[src/rtl/bus_arbiter4_if.sv]
// Bus arbiter handshake bundle. "master" is the requester/memory side
// of the arbiter; "slave" is the arbiter itself.
interface bus_arbiter4_if;
    logic [3:0] req;
    logic       mem_ack;
    logic [3:0] grant;
    logic [1:0] select;
    logic       mem_req;
    logic [3:0] done;
    logic [3:0] timeout;
    logic       busy;

    modport master (
        output req, mem_ack,
        input  grant, select, mem_req, done, timeout, busy
    );

    modport slave (
        input  req, mem_ack,
        output grant, select, mem_req, done, timeout, busy
    );
endinterface

[src/rtl/bus_arbiter4.sv]
// Four-master round-robin arbiter in front of the address/data bus mux.
// It grants one master at a time and runs the single-beat req/ack
// handshake toward memory. A watchdog ends any transaction that memory
// never acknowledges.
//
// state      | meaning
// -----------+-----------------------------------------------------------
// ST_IDLE    | no owner; pick the next requester starting at ptr
// ST_BUSY    | grant held, mem_req high, waiting for ack or watchdog
// ST_RELEASE | one dead cycle with grant and mem_req low before next grant
module bus_arbiter4 #(
    parameter int TIMEOUT_CYCLES = 16
) (
    input  logic         clk,
    input  logic         reset_n,
    bus_arbiter4_if.slave bus
);

    typedef enum logic [1:0] {
        ST_IDLE    = 2'd0,
        ST_BUSY    = 2'd1,
        ST_RELEASE = 2'd2
    } state_t;

    // TIMEOUT_CYCLES of 0 turns the watchdog off. In that case the
    // compare value is never used.
    localparam bit         TO_EN   = (TIMEOUT_CYCLES != 0);
    localparam logic [7:0] TO_LAST = TO_EN ? 8'(TIMEOUT_CYCLES - 1) : 8'd0;

    state_t     state_q, state_d;
    logic [1:0] ptr_q, ptr_d;
    logic [1:0] select_q, select_d;
    logic [3:0] grant_q, grant_d;
    logic [3:0] done_q, done_d;
    logic [3:0] timeout_q, timeout_d;
    logic [7:0] cnt_q, cnt_d;

    logic [1:0] pick;
    logic       found;
    logic [1:0] idx;

    // Round-robin search: the first requester at or after ptr, mod 4.
    always_comb begin
        pick  = ptr_q;
        found = 1'b0;
        idx   = 2'd0;
        for (int i = 0; i < 4; i++) begin
            idx = ptr_q + 2'(i);
            if (!found && bus.req[idx]) begin
                pick  = idx;
                found = 1'b1;
            end
        end
    end

    // Next-state logic and registered outputs.
    // done and timeout are pulses, so they default to zero.
    // select is kept outside BUSY so the mux output does not move.
    always_comb begin
        state_d   = state_q;
        ptr_d     = ptr_q;
        select_d  = select_q;
        grant_d   = grant_q;
        cnt_d     = cnt_q;
        done_d    = 4'd0;
        timeout_d = 4'd0;
        unique case (state_q)
            ST_IDLE: begin
                if (found) begin
                    select_d = pick;
                    grant_d  = 4'b0001 << pick;
                    cnt_d    = 8'd0;
                    state_d  = ST_BUSY;
                end
            end
            ST_BUSY: begin
                if (bus.mem_ack) begin
                    done_d  = 4'b0001 << select_q;
                    ptr_d   = select_q + 2'd1;
                    grant_d = 4'd0;
                    state_d = ST_RELEASE;
                end else if (TO_EN && (cnt_q == TO_LAST)) begin
                    timeout_d = 4'b0001 << select_q;
                    ptr_d     = select_q + 2'd1;
                    grant_d   = 4'd0;
                    state_d   = ST_RELEASE;
                end else if (cnt_q != 8'hFF) begin
                    cnt_d = cnt_q + 8'd1;
                end
            end
            ST_RELEASE: begin
                state_d = ST_IDLE;
            end
            default: begin
                grant_d = 4'd0;
                state_d = ST_IDLE;
            end
        endcase
    end

    // State and output registers. An async reset clears the grant at once.
    always_ff @(posedge clk or negedge reset_n) begin
        if (!reset_n) begin
            state_q   <= ST_IDLE;
            ptr_q     <= 2'd0;
            select_q  <= 2'd0;
            grant_q   <= 4'd0;
            done_q    <= 4'd0;
            timeout_q <= 4'd0;
            cnt_q     <= 8'd0;
        end else begin
            state_q   <= state_d;
            ptr_q     <= ptr_d;
            select_q  <= select_d;
            grant_q   <= grant_d;
            done_q    <= done_d;
            timeout_q <= timeout_d;
            cnt_q     <= cnt_d;
        end
    end

    assign bus.grant   = grant_q;
    assign bus.select  = select_q;
    assign bus.done    = done_q;
    assign bus.timeout = timeout_q;
    assign bus.mem_req = (state_q == ST_BUSY);
    assign bus.busy    = (state_q == ST_BUSY) || (state_q == ST_RELEASE);

endmodule

[src/flat_wrapper.sv]
// flat-port wrapper written by rule: the top's interface ports become plain ports
module bus_arbiter4_flat 
#(
    parameter int TIMEOUT_CYCLES = 16
)
  (clk, reset_n, bus_req, bus_mem_ack, bus_grant, bus_select, bus_mem_req, bus_done, bus_timeout, bus_busy);
  bus_arbiter4_if bus_i ();
  input  logic clk;
  input  logic reset_n;
  input wire logic [$bits(bus_i.req)-1:0] bus_req;
  input wire logic [$bits(bus_i.mem_ack)-1:0] bus_mem_ack;
  output wire logic [$bits(bus_i.grant)-1:0] bus_grant;
  output wire logic [$bits(bus_i.select)-1:0] bus_select;
  output wire logic [$bits(bus_i.mem_req)-1:0] bus_mem_req;
  output wire logic [$bits(bus_i.done)-1:0] bus_done;
  output wire logic [$bits(bus_i.timeout)-1:0] bus_timeout;
  output wire logic [$bits(bus_i.busy)-1:0] bus_busy;
  assign bus_i.req = bus_req;
  assign bus_i.mem_ack = bus_mem_ack;
  assign bus_grant = bus_i.grant;
  assign bus_select = bus_i.select;
  assign bus_mem_req = bus_i.mem_req;
  assign bus_done = bus_i.done;
  assign bus_timeout = bus_i.timeout;
  assign bus_busy = bus_i.busy;
  bus_arbiter4 #(.TIMEOUT_CYCLES(TIMEOUT_CYCLES)) u_core (.clk(clk), .reset_n(reset_n), .bus(bus_i));
endmodule
[config.mk]
export PLATFORM = asap7
export DESIGN_NAME = bus_arbiter4_flat
export DESIGN_NICKNAME = d
export VERILOG_FILES = /design/src/rtl/bus_arbiter4_if.sv /design/src/rtl/bus_arbiter4.sv /design/src/flat_wrapper.sv
export SDC_FILE = /design/constraint.sdc
export NUM_CORES = 1
export LEC_CHECK = 0
export BUFFER_PORTS_ARGS = -buffer_cell BUFx2_ASAP7_75t_R
export CAP_MARGIN = 0
export CORE_ASPECT_RATIO = 0.75
export CORE_UTILIZATION = 45
export CORNER = TC
export DETAILED_ROUTE_END_ITERATION = 10
export PLACE_DENSITY_LB_ADDON = 0.2
export SYNTH_ARGS = -nofsm -noshare
export SYNTH_HDL_FRONTEND = slang
export SYNTH_SLANG_ARGS = --single-unit
export TNS_END_PERCENT = 100
[constraint.sdc]
# times in ps, capacitances in fF
create_clock -name clk -period 480 [get_ports clk]
set_clock_uncertainty 15 [all_clocks]
set_input_delay 24 -clock clk [delete_from_list [all_inputs] [get_ports clk]]
set_output_delay 24 -clock clk [all_outputs]
set_load 1 [all_outputs]
==> results of run 1 <==
## synth_stat cells
cell type    instances  area share
NOR2x2               1      0.0072
OAI22x1              5       0.036
AOI221x1             1       0.010
AO22x2               1      0.0072
AOI21x1              3       0.017
NAND2x1              6       0.026
OR4x1                4       0.020
OR2x2                1      0.0043
AO31x2               1       0.012
NOR3x2               1       0.014
TIEHIx1              1      0.0022
OAI21x1              2       0.012
OR5x1                2       0.012
AOI22x1              2       0.014
AND3x1               7       0.030
NOR2x1               7       0.030
AO22x1               3       0.019
INVx1               27       0.058
AND2x2               5       0.022
BUFx6f               1      0.0072
BUFx2                4       0.014
AND5x1               1      0.0058
DFFASRHQNx1         26        0.49
XOR2x2               1      0.0079
AND4x1               5       0.025
OA21x2               8       0.040
NAND3x1              1      0.0079
AO21x1               4       0.017
OR3x1                6       0.026
AO222x2              1      0.0086
## worst max-delay path: cells and delay by family, from the launching register on
kind / cells / cell delay, ps
and+or+nand+nor: 4 / 149
DFF: 1 / 86
buffers and inverters: 2 / 83
## where the power goes
part           total [W]  internal, W  leakage, nW  switching (W)
sequential      0.000102    0.0000749         3.98      0.0000270
clock          0.0000271   0.00000742        0.281      0.0000197
combinational   0.000121    0.0000543         10.4      0.0000662
total           0.000250     0.000137         14.7       0.000113
## stage by stage
stage,total power (W),hold WS (ps)
2_1_floorplan,0.000201,-12.2
3_3_place_gp,0.000223,31.0
3_5_place_dp,0.000224,31.6
4_1_cts,0.000251,9.71
5_1_grt,0.000259,11.6
6_report,0.000250,9.23
## layout make-up
type	count	area [um^2]
clock buffer	3	0.219
clock inverter	1	0.0729
fill	256	19.3
inverter	27	1.18
multi-input combinational	79	8.75
sequential	26	9.86
tap	42	1.22
tie	26	1.14
timing repair buffer	28	2.04
## flip-flops by register name (all words and copies together) (netlist names)
signal,cells
u_core.state_q,2
u_core.cnt_q,8
u_core.bus.select,2
u_core.bus.timeout,4
u_core.ptr_q,2
u_core.bus.done,4
u_core.bus.grant,4
## layer usage
| metal | vias to the layer above | GRT usage |
|---|---|---|
| M1 | 547 | - |
| M2 | 798 | 0.142 |
| M7 | - | 0 |
| M4 | 14 | 0.0219 |
| M5 | 0 | 0.0117 |
| M3 | 81 | 0.117 |
| M6 | 0 | 0 |
## final timing paths
check                      slack (ps)                               to                            start
max in group asynchronous         405  u_core.bus.grant[0]$_DFFE_PN0P_                          reset_n
max                               129  u_core.bus.timeout[2]$_DFF_PN0_    u_core.state_q[0]$_DFFE_PN0P_
min reg2reg                        40  u_core.bus.grant[0]$_DFFE_PN0P_  u_core.bus.grant[0]$_DFFE_PN0P_
max reg2reg                       129  u_core.bus.timeout[2]$_DFF_PN0_    u_core.state_q[0]$_DFFE_PN0P_
min in group asynchronous          11      u_core.cnt_q[2]$_DFFE_PN0P_                          reset_n
min                                 9  u_core.bus.grant[1]$_DFFE_PN0P_                       bus_req[0]
## logic make-up (layout without fill, tap and decap cells)
kind of cell	after synthesis	after routing	synth area share
compound gates	31	31	0.194
simple gates	47	47	0.230
xor+xnor	1	1	0.00791
flops	26	26	0.486
other cells	1	26	0.00216
buf+inv	32	59	0.0799
==> results.json, run 1 <==
{
  "status": "finished, final reports clean",
  "initial_utilization": 0.463,
  "critPathSlowestCell": "DFFASRHQNx1",
  "grt_max_degree": 27,
  "synth_cell_types": 30,
  "wl_um": 354,
  "postCtsSetupBuffers": 0,
  "synthesis.instances": 138,
  "top_layer": "M5",
  "route.vias.total": 1440,
  "viasPerCell": 6.21,
  "place_ws_ps": 137,
  "gp_congestion": 0.508,
  "crit_required_ps": 501,
  "setup_violations": 0,
  "maxCapViolations": 0,
  "powerDensity_nw_per_um2": 10200,
  "synthToLayoutAreaGrowth_pct": 20.8,
  "core_um2": 43.8,
  "port_buffers": 22,
  "first_pass_iters": 3,
  "dpl_cell_area_um2": 23.8,
  "ant_nets": 0,
  "placementRows": 21,
  "period_share": 0.731,
  "clk_latency_ps": 52,
  "path_common_cell": "INVx1",
  "worstSetupPathType": "reg -> reg",
  "worstSetupStartpointType": "flip-flop",
  "cts.sinks": 26,
  "cts_inserted_buffers": 3,
  "grt.total_usage": 0.0598,
  "worst_slew_pin_slew_ps": 114,
  "nets": 198,
  "clk_path_buf_depth": 2,
  "min_period_ps": 351,
  "postCtsHoldBufs": 6,
  "min_path_cells": 4,
  "wl_m3_um": 168,
  "dp_hpwl_um": 277,
  "worst_ir_drop_vdd_v": 0.00284,
  "dp.cells": 222,
  "dieArea_um2": 76.2,
  "yosys_warnings": 1,
  "finish.instance_area_um2": 24.5,
  "rsz0062_at_grt": "false",
  "worstPathArrival_ps": 372,
  "tns_ps": 0,
  "syn_area_um2": 20.3,
  "min_path_type": "in -> reg",
  "slew_headroom": 0.642,
  "critPathMaxStageDelay_ps": 86,
  "final_common_cell": "BUFx2",
  "final_max_slew_viol_count": 0,
  "fin_util": 0.559,
  "drtIter0Drc": 30,
  "num_antenna_cells": 0,
  "synth-seq-area-share": 0.486,
  "setup_ws_ps": 129,
  "finalHoldViolCount": 0,
  "cts_tree": "done",
  "clkTransAtPathRegs_ps": 46,
  "r2r_cells": 6,
  "cts_root_buf": "BUFx2",
  "yosys_register_bits": 26,
  "drc_errors": 0,
  "layout_common_cells": "31 x BUFx2, 27 x INVx1, 26 x DFFASRHQNx1, 26 x TIEHIx1, 8 x OA21x2",
  "wl_m4_um": 28,
  "htreeDepth": 1,
  "grt_pass1_vias": 1331,
  "grt_overflow_total": 0,
  "cp_max_fo": 11,
  "die_x_um": 9.75,
  "ios": 23,
  "cp-end-kind": "flip-flop",
  "grt_pass1_wl_um": 601,
  "fp.dieH_um": 7.81,
  "wirelength_m2_um": 147,
  "fmax_ghz": 2.85,
  "drive_above_1_share": 0.274,
  "syn_avg_cell_area_um2": 0.147,
  "cts.repair.resized": 0,
  "leakage_nw": 14.7,
  "wl_per_cell_um": 1.53,
  "layout.cells.non_filler": 232,
  "worstPathCellList": "INVx1 -> NAND2x1 -> INVx1 -> AND4x1 -> AND5x1 -> AND3x1"
}
No activity file was read; power rests on OpenSTA's default activity.
==> inputs of run 2 (changes only) <==
ABC_AREA = 1   (was unset)
clock period = 330 ps   (was 480 ps; I/O delays follow)
==> run 2 against run 1 <==
Effect of this change:
- the run now ends with negative setup slack unresolved
- routed wire length is 32% higher
- area after synthesis is 31% higher
- power grew to 2.6 times the previous value
- maximum frequency is 5.9% higher
- die area is 23% higher
- core utilization is 4.0 points higher
- critical endpoint is now u_core.bus.grant[2]$_DFFE_PN0P_
- highest routed layer unchanged
==> results.json, run 2 <==
{
  "synth.most_common_cell": "INVx1",
  "layout_common_cells": "30 x INVx1, 30 x BUFx2, 27 x BUFx3",
  "yosys_register_bits": 26,
  "grt.total_usage": 0.0610,
  "drive_above_1_share": 0.360,
  "fp.dieH_um": 8.64,
  "yosys.area_share.xor_xnor": 0.0430,
  "drc_errors": 0,
  "worstSetupStartpointType": "flip-flop",
  "dp_hpwl_um": 361,
  "place_ws_ps": -1.86,
  "placementRows": 24,
  "ios": 23,
  "synth_comb_area_leader": "simple AND/OR/NAND/NOR gates",
  "wl_um": 469,
  "final_max_slew_viol_count": 0,
  "hold_ws_ps": 4.38,
  "core_um2": 57.0,
  "grt_overflow_total": 0,
  "cts.sinks": 26,
  "synthesis.instances": 204,
  "async_flop_share": 1.00,
  "dieArea_um2": 93.8,
  "status": "complete, but fails checks",
  "htreeDepth": 1,
  "worstSetupPathType": "reg -> reg",
  "synth-seq-area-share": 0.372,
  "ant_nets": 0,
  "period_share": 1.00,
  "num_antenna_cells": 0,
  "synth_top_area_share": 0.372,
  "fmax_ghz": 3.02,
  "worst_ir_drop_vdd_v": 0.00459,
  "wl_per_cell_um": 1.40,
  "cp-end-kind": "flip-flop",
  "synthToLayoutAreaGrowth_pct": 29.0,
  "synth_adder_area_share": 0,
  "synthTopCellsByArea": "DFFASRHQNx1 37%, OAI21x1 11%, NAND2x1 7.6%",
  "maxCapViolations": 0,
  "violations": "negative setup slack",
  "leakage_nw": 25.6,
  "initial_utilization": 0.464,
  "route.vias.total": 1932,
  "cts_tree": "done",
  "yosys-top-cells-count": "31 x INVx1, 26 x DFFASRHQNx1, 25 x OAI21x1",
  "die_x_um": 10.9,
  "n_fill_cell": 317,
  "slew_headroom": 0.638,
  "viasPerCell": 5.78,
  "cp_max_fo": 5,
  "power.total_w": 0.000637,
  "worst_slew_pin_slew_ps": 116,
  "min_period_ps": 331,
  "rsz0062_at_grt": "true",
  "synth_cell_types": 29,
  "powerDensity_nw_per_um2": 18700,
  "gp_congestion": 0.512,
  "syn_avg_cell_area_um2": 0.130,
  "cts_inserted_buffers": 3,
  "drtIter0Drc": 5,
  "worstPathArrival_ps": 350,
  "port_buffers": 22,
  "clk_path_buf_depth": 2,
  "yosys.area_share.simple": 0.325,
  "clkTransAtPathRegs_ps": 46,
  "top_register": "u_core.cnt_q",
  "nets": 294,
  "clk_latency_ps": 52,
  "grt_max_degree": 27,
  "first_pass_iters": 2,
  "grt_pass1_vias": 1741,
  "finalHoldViolCount": 0,
  "setup_violations": 1,
  "setup_ws_ps": -1.32,
  "synth_top_area_cell": "DFFASRHQNx1",
  "grt_pass1_wl_um": 768,
  "min_path_type": "in -> async",
  "cts_root_buf": "BUFx2",
  "yosys_warnings": 1,
  "crit_required_ps": 349,
  "largest_reg_flops": 8,
  "ys.flop_type": "DFFASRHQNx1",
  "syn_area_um2": 26.5,
  "synth_compound_gate_area_share": 0.180
}
[run 2: logic make-up after synthesis]
logic type             count (synthesis)
flip-flops                            26
XOR/XNOR                               7
AND/OR/NAND/NOR                       88
buffers and inverters                 38
other                                  1
AO/OA/AOI/OAI                         44
[run 2: layout make-up]
cell class / count / area [um^2] / share of cell area
Clock buffer: 3 / 0.219 / 0.00640
Clock inverter: 1 / 0.0729 / 0.00213
Inverter: 33 / 1.57 / 0.0461
Multi-Input combinational cell: 139 / 15.0 / 0.439
Sequential cell: 26 / 9.86 / 0.289
Tap cell: 48 / 1.40 / 0.0410
Tie cell: 26 / 1.14 / 0.0333
Timing Repair Buffer: 58 / 4.88 / 0.143
[run 2: routing by layer]
| layer | global-route usage | routed length [um] | up-vias |
|---|---|---|---|
| M1 | - | - | 783 |
| M2 | 0.157 | 216 | 1068 |
| M3 | 0.111 | 211 | 73 |
| M4 | 0.0202 | 36 | 8 |
| M5 | 0.00802 | 5 | 0 |
| M6 | 0 | 0 | 0 |
| M7 | 0 | 0 | - |
[run 2: final timing paths]
kind / from / end / slack [ps] / cells after the start
setup reg to reg: u_core.ptr_q[0]$_DFFE_PN0P_ / u_core.bus.grant[2]$_DFFE_PN0P_ / -1 / 11
max in group asynchronous: reset_n / u_core.bus.select[0]$_DFFE_PN0P_ / 262 / 4
hold reg to reg: u_core.cnt_q[7]$_DFFE_PN0P_ / u_core.cnt_q[7]$_DFFE_PN0P_ / 47 / 1
min in group clk: bus_mem_ack / u_core.bus.done[1]$_DFF_PN0_ / 17 / 5
setup / recovery: u_core.ptr_q[0]$_DFFE_PN0P_ / u_core.bus.grant[2]$_DFFE_PN0P_ / -1 / 11
hold / removal: reset_n / u_core.cnt_q[7]$_DFFE_PN0P_ / 4 / 4
[run 2: what timing repair did]
item                                   CTS  global route
gates cloned                             0             1
pin swaps                                0            18
hold buffers                             4             1
setup buffers                            3            11
setup endpoints to repair                7            11
gates resized for setup                  0            15
endpoints found under the hold margin   31             1
[run 2: worst max-delay path, cell delays in order, from the launching register on]
cell,delay [ps]
DFFASRHQNx1,72
BUFx6f,27
BUFx4f,21
NAND2x1,10
AOI21x1,18
NOR2x2,18
BUFx3,26
NAND3x1,17
NAND2x1,16
XOR2x2,36
AOI21x1,17
OAI21x1,17
[run 2: power by group]
group          switching, W  total (W)  internal, W
clock network     0.0000293  0.0000401    0.0000108
logic              0.000265   0.000477     0.000213
registers         0.0000227   0.000120    0.0000975
[run 2: per-stage QoR]
step / area [um^2] / TNS (ps) / utilization / cells
global route: 34.1 / -68.5 / 0.599 / 334
CTS: 32.3 / 0 / 0.567 / 321
finish: 34.1 / -1.32 / 0.599 / 334
global placement: 31.5 / 0 / 0.552 / 310
detailed placement: 31.5 / -5.65 / 0.552 / 310
floorplan: 27.6 / -6.95 / - / 229
==> inputs of run 3 (changes only) <==
ABC_AREA = unset   (was 1)
ABC_CLOCK_PERIOD_IN_PS = 330   (was unset)
SETUP_SLACK_MARGIN = 30.0   (was unset)
==> run 3 against run 2 <==
Effect of this change:
- the flow now finishes without violations
- clock power barely moved
- cell count is 27% lower
- routed wire length decreased by 21%
- critical endpoint is now u_core.cnt_q[5]$_DFFE_PN0P_
- highest routed layer unchanged
- power fell by 40%
==> results.json, run 3 (same netlist as run 1, synthesis figures left out) <==
{
  "status": "finished, final reports clean",
  "drive_above_1_share": 0.313,
  "maxCapViolations": 0,
  "first_pass_iters": 2,
  "fp.dieH_um": 7.81,
  "htreeDepth": 1,
  "r2r_setup_slack_ps": 37,
  "critPathMaxStageDelay_ps": 72,
  "dp_hpwl_um": 282,
  "drc_errors": 0,
  "fmax_ghz": 3.42,
  "layout_common_cells": "30 x BUFx2, 27 x INVx1, 26 x DFFASRHQNx1, 26 x TIEHIx1, 12 x BUFx3",
  "wirelength_m2_um": 143,
  "initial_utilization": 0.463,
  "num_antenna_cells": 0,
  "setup_violations": 0,
  "cts_inserted_buffers": 3,
  "drtIter0Drc": 29,
  "core_um2": 43.8,
  "worstPathCellList": "OR4x1 -> OR5x1 -> NOR3x2 -> NOR2x2 -> AOI22x1",
  "worstPathArrival_ps": 310,
  "final_max_slew_viol_count": 0,
  "power.total_w": 0.000382,
  "cts.sinks": 26,
  "cp.depth": 5,
  "fin_util": 0.581,
  "dieArea_um2": 76.2,
  "min_path_type": "in -> async",
  "clkTransAtPathRegs_ps": 46,
  "leakage_nw": 16.6,
  "top_layer": "M5",
  "worst_slew_pin_slew_ps": 114,
  "grt_overflow_total": 0,
  "nets": 209,
  "largest_reg_flops": 8,
  "tns_ps": 0,
  "clk_path_buf_depth": 2,
  "worst_ir_drop_vdd_v": 0.00519,
  "port_buffers": 22,
  "viasPerCell": 6.15,
  "grt.total_usage": 0.0629,
  "placementRows": 21,
  "final_common_cell": "BUFx2",
  "crit_buf_inv": 0,
  "dpl_cell_area_um2": 24.4,
  "finalHoldViolCount": 0,
  "critPathSlowestCell": "DFFASRHQNx1",
  "wl_m3_um": 174,
  "slew_headroom": 0.645,
  "cts_root_buf": "BUFx2",
  "worstSetupPathType": "reg -> reg",
  "worstSetupStartpointType": "flip-flop",
  "crit_required_ps": 347,
  "wl_um": 369,
  "r2r-start": "u_core.cnt_q[2]$_DFFE_PN0P_",
  "min_period_ps": 293,
  "powerDensity_nw_per_um2": 15000,
  "rsz0062_at_grt": "false",
  "grt_max_degree": 27,
  "route.vias.total": 1494,
  "ant_nets": 0,
  "top_register": "u_core.cnt_q",
  "period_share": 0.887,
  "finish.instance_area_um2": 25.5,
  "cp_max_fo": 6,
  "crit_family": "simple AND/OR/NAND/NOR gates",
  "timing.rr.end": "u_core.cnt_q[5]$_DFFE_PN0P_",
  "cp-end-kind": "flip-flop",
  "wl_m4_um": 37,
  "cts.repair.resized": 0,
  "cts_tree": "done",
  "die_x_um": 9.75,
  "gp_congestion": 0.505,
  "r2r_cells": 5,
  "clk_latency_ps": 52,
  "ios": 23,
  "grt_pass1_vias": 1368,
  "wl_per_cell_um": 1.52,
  "synthToLayoutAreaGrowth_pct": 25.6,
  "grt_pass1_wl_um": 623
}
-- run 3: worst max-delay path by stage --
stage                                           start                           to  slack, ps
after CTS                 u_core.cnt_q[2]$_DFFE_PN0P_  u_core.cnt_q[5]$_DFFE_PN0P_         33
after global placement    u_core.cnt_q[3]$_DFFE_PN0P_  u_core.cnt_q[3]$_DFFE_PN0P_         30
after detailed placement  u_core.cnt_q[3]$_DFFE_PN0P_  u_core.cnt_q[5]$_DFFE_PN0P_         27
final                     u_core.cnt_q[2]$_DFFE_PN0P_  u_core.cnt_q[5]$_DFFE_PN0P_         37
after floorplan           u_core.cnt_q[2]$_DFFE_PN0P_  u_core.cnt_q[3]$_DFFE_PN0P_         27
after global routing      u_core.cnt_q[2]$_DFFE_PN0P_  u_core.cnt_q[5]$_DFFE_PN0P_         29
-- run 3: stage by stage --
| step | worst slack (ps) | hold slack [ps] | std cells |
|---|---|---|---|
| 2_1_floorplan | 26.6 | -19.7 | 163 |
| 3_3_place_gp | 29.5 | 23.3 | 229 |
| 3_5_place_dp | 26.5 | 23.3 | 229 |
| 4_1_cts | 32.8 | 3.75 | 241 |
| 5_1_grt | 28.9 | 2.74 | 243 |
| 6_report | 37.3 | 4.31 | 243 |
-- run 3: area by class of cell --
class	count	area, um^2
Multi-Input combinational cell	79	8.75
Sequential cell	26	9.86
Clock buffer	3	0.219
Inverter	27	1.18
Timing Repair Buffer	39	3.02
Fill cell	236	18.3
Clock inverter	1	0.0729
Tie cell	26	1.14
Tap cell	42	1.22
-- run 3: where the power goes --
group,switching (W),total [W],internal [W]
logic,0.000116,0.000209,0.0000938
clock network,0.0000290,0.0000398,0.0000108
registers,0.0000240,0.000133,0.000109
total,0.000169,0.000382,0.000213
-- run 3: metal layers --
layer / up-vias / GRT usage
M7: - / 0
M6: 0 / 0
M5: 0 / 0.0141
M4: 17 / 0.0240
M3: 99 / 0.125
M2: 809 / 0.144
M1: 569 / -
-- run 3: worst register-to-register path, delay by kind of cell (launching register included) --
family / cells / stage delay [ps]
AND/OR/NAND/NOR: 4 / 166
flip-flops: 1 / 72
AO/OA/AOI/OAI: 1 / 21
-- run 3: what timing repair did --
item,in CTS,in global routing
pin swaps,0,2
endpoints found under the hold margin,33,0
hold buffers,5,0
setup endpoints to repair,6,5
setup buffers,3,2
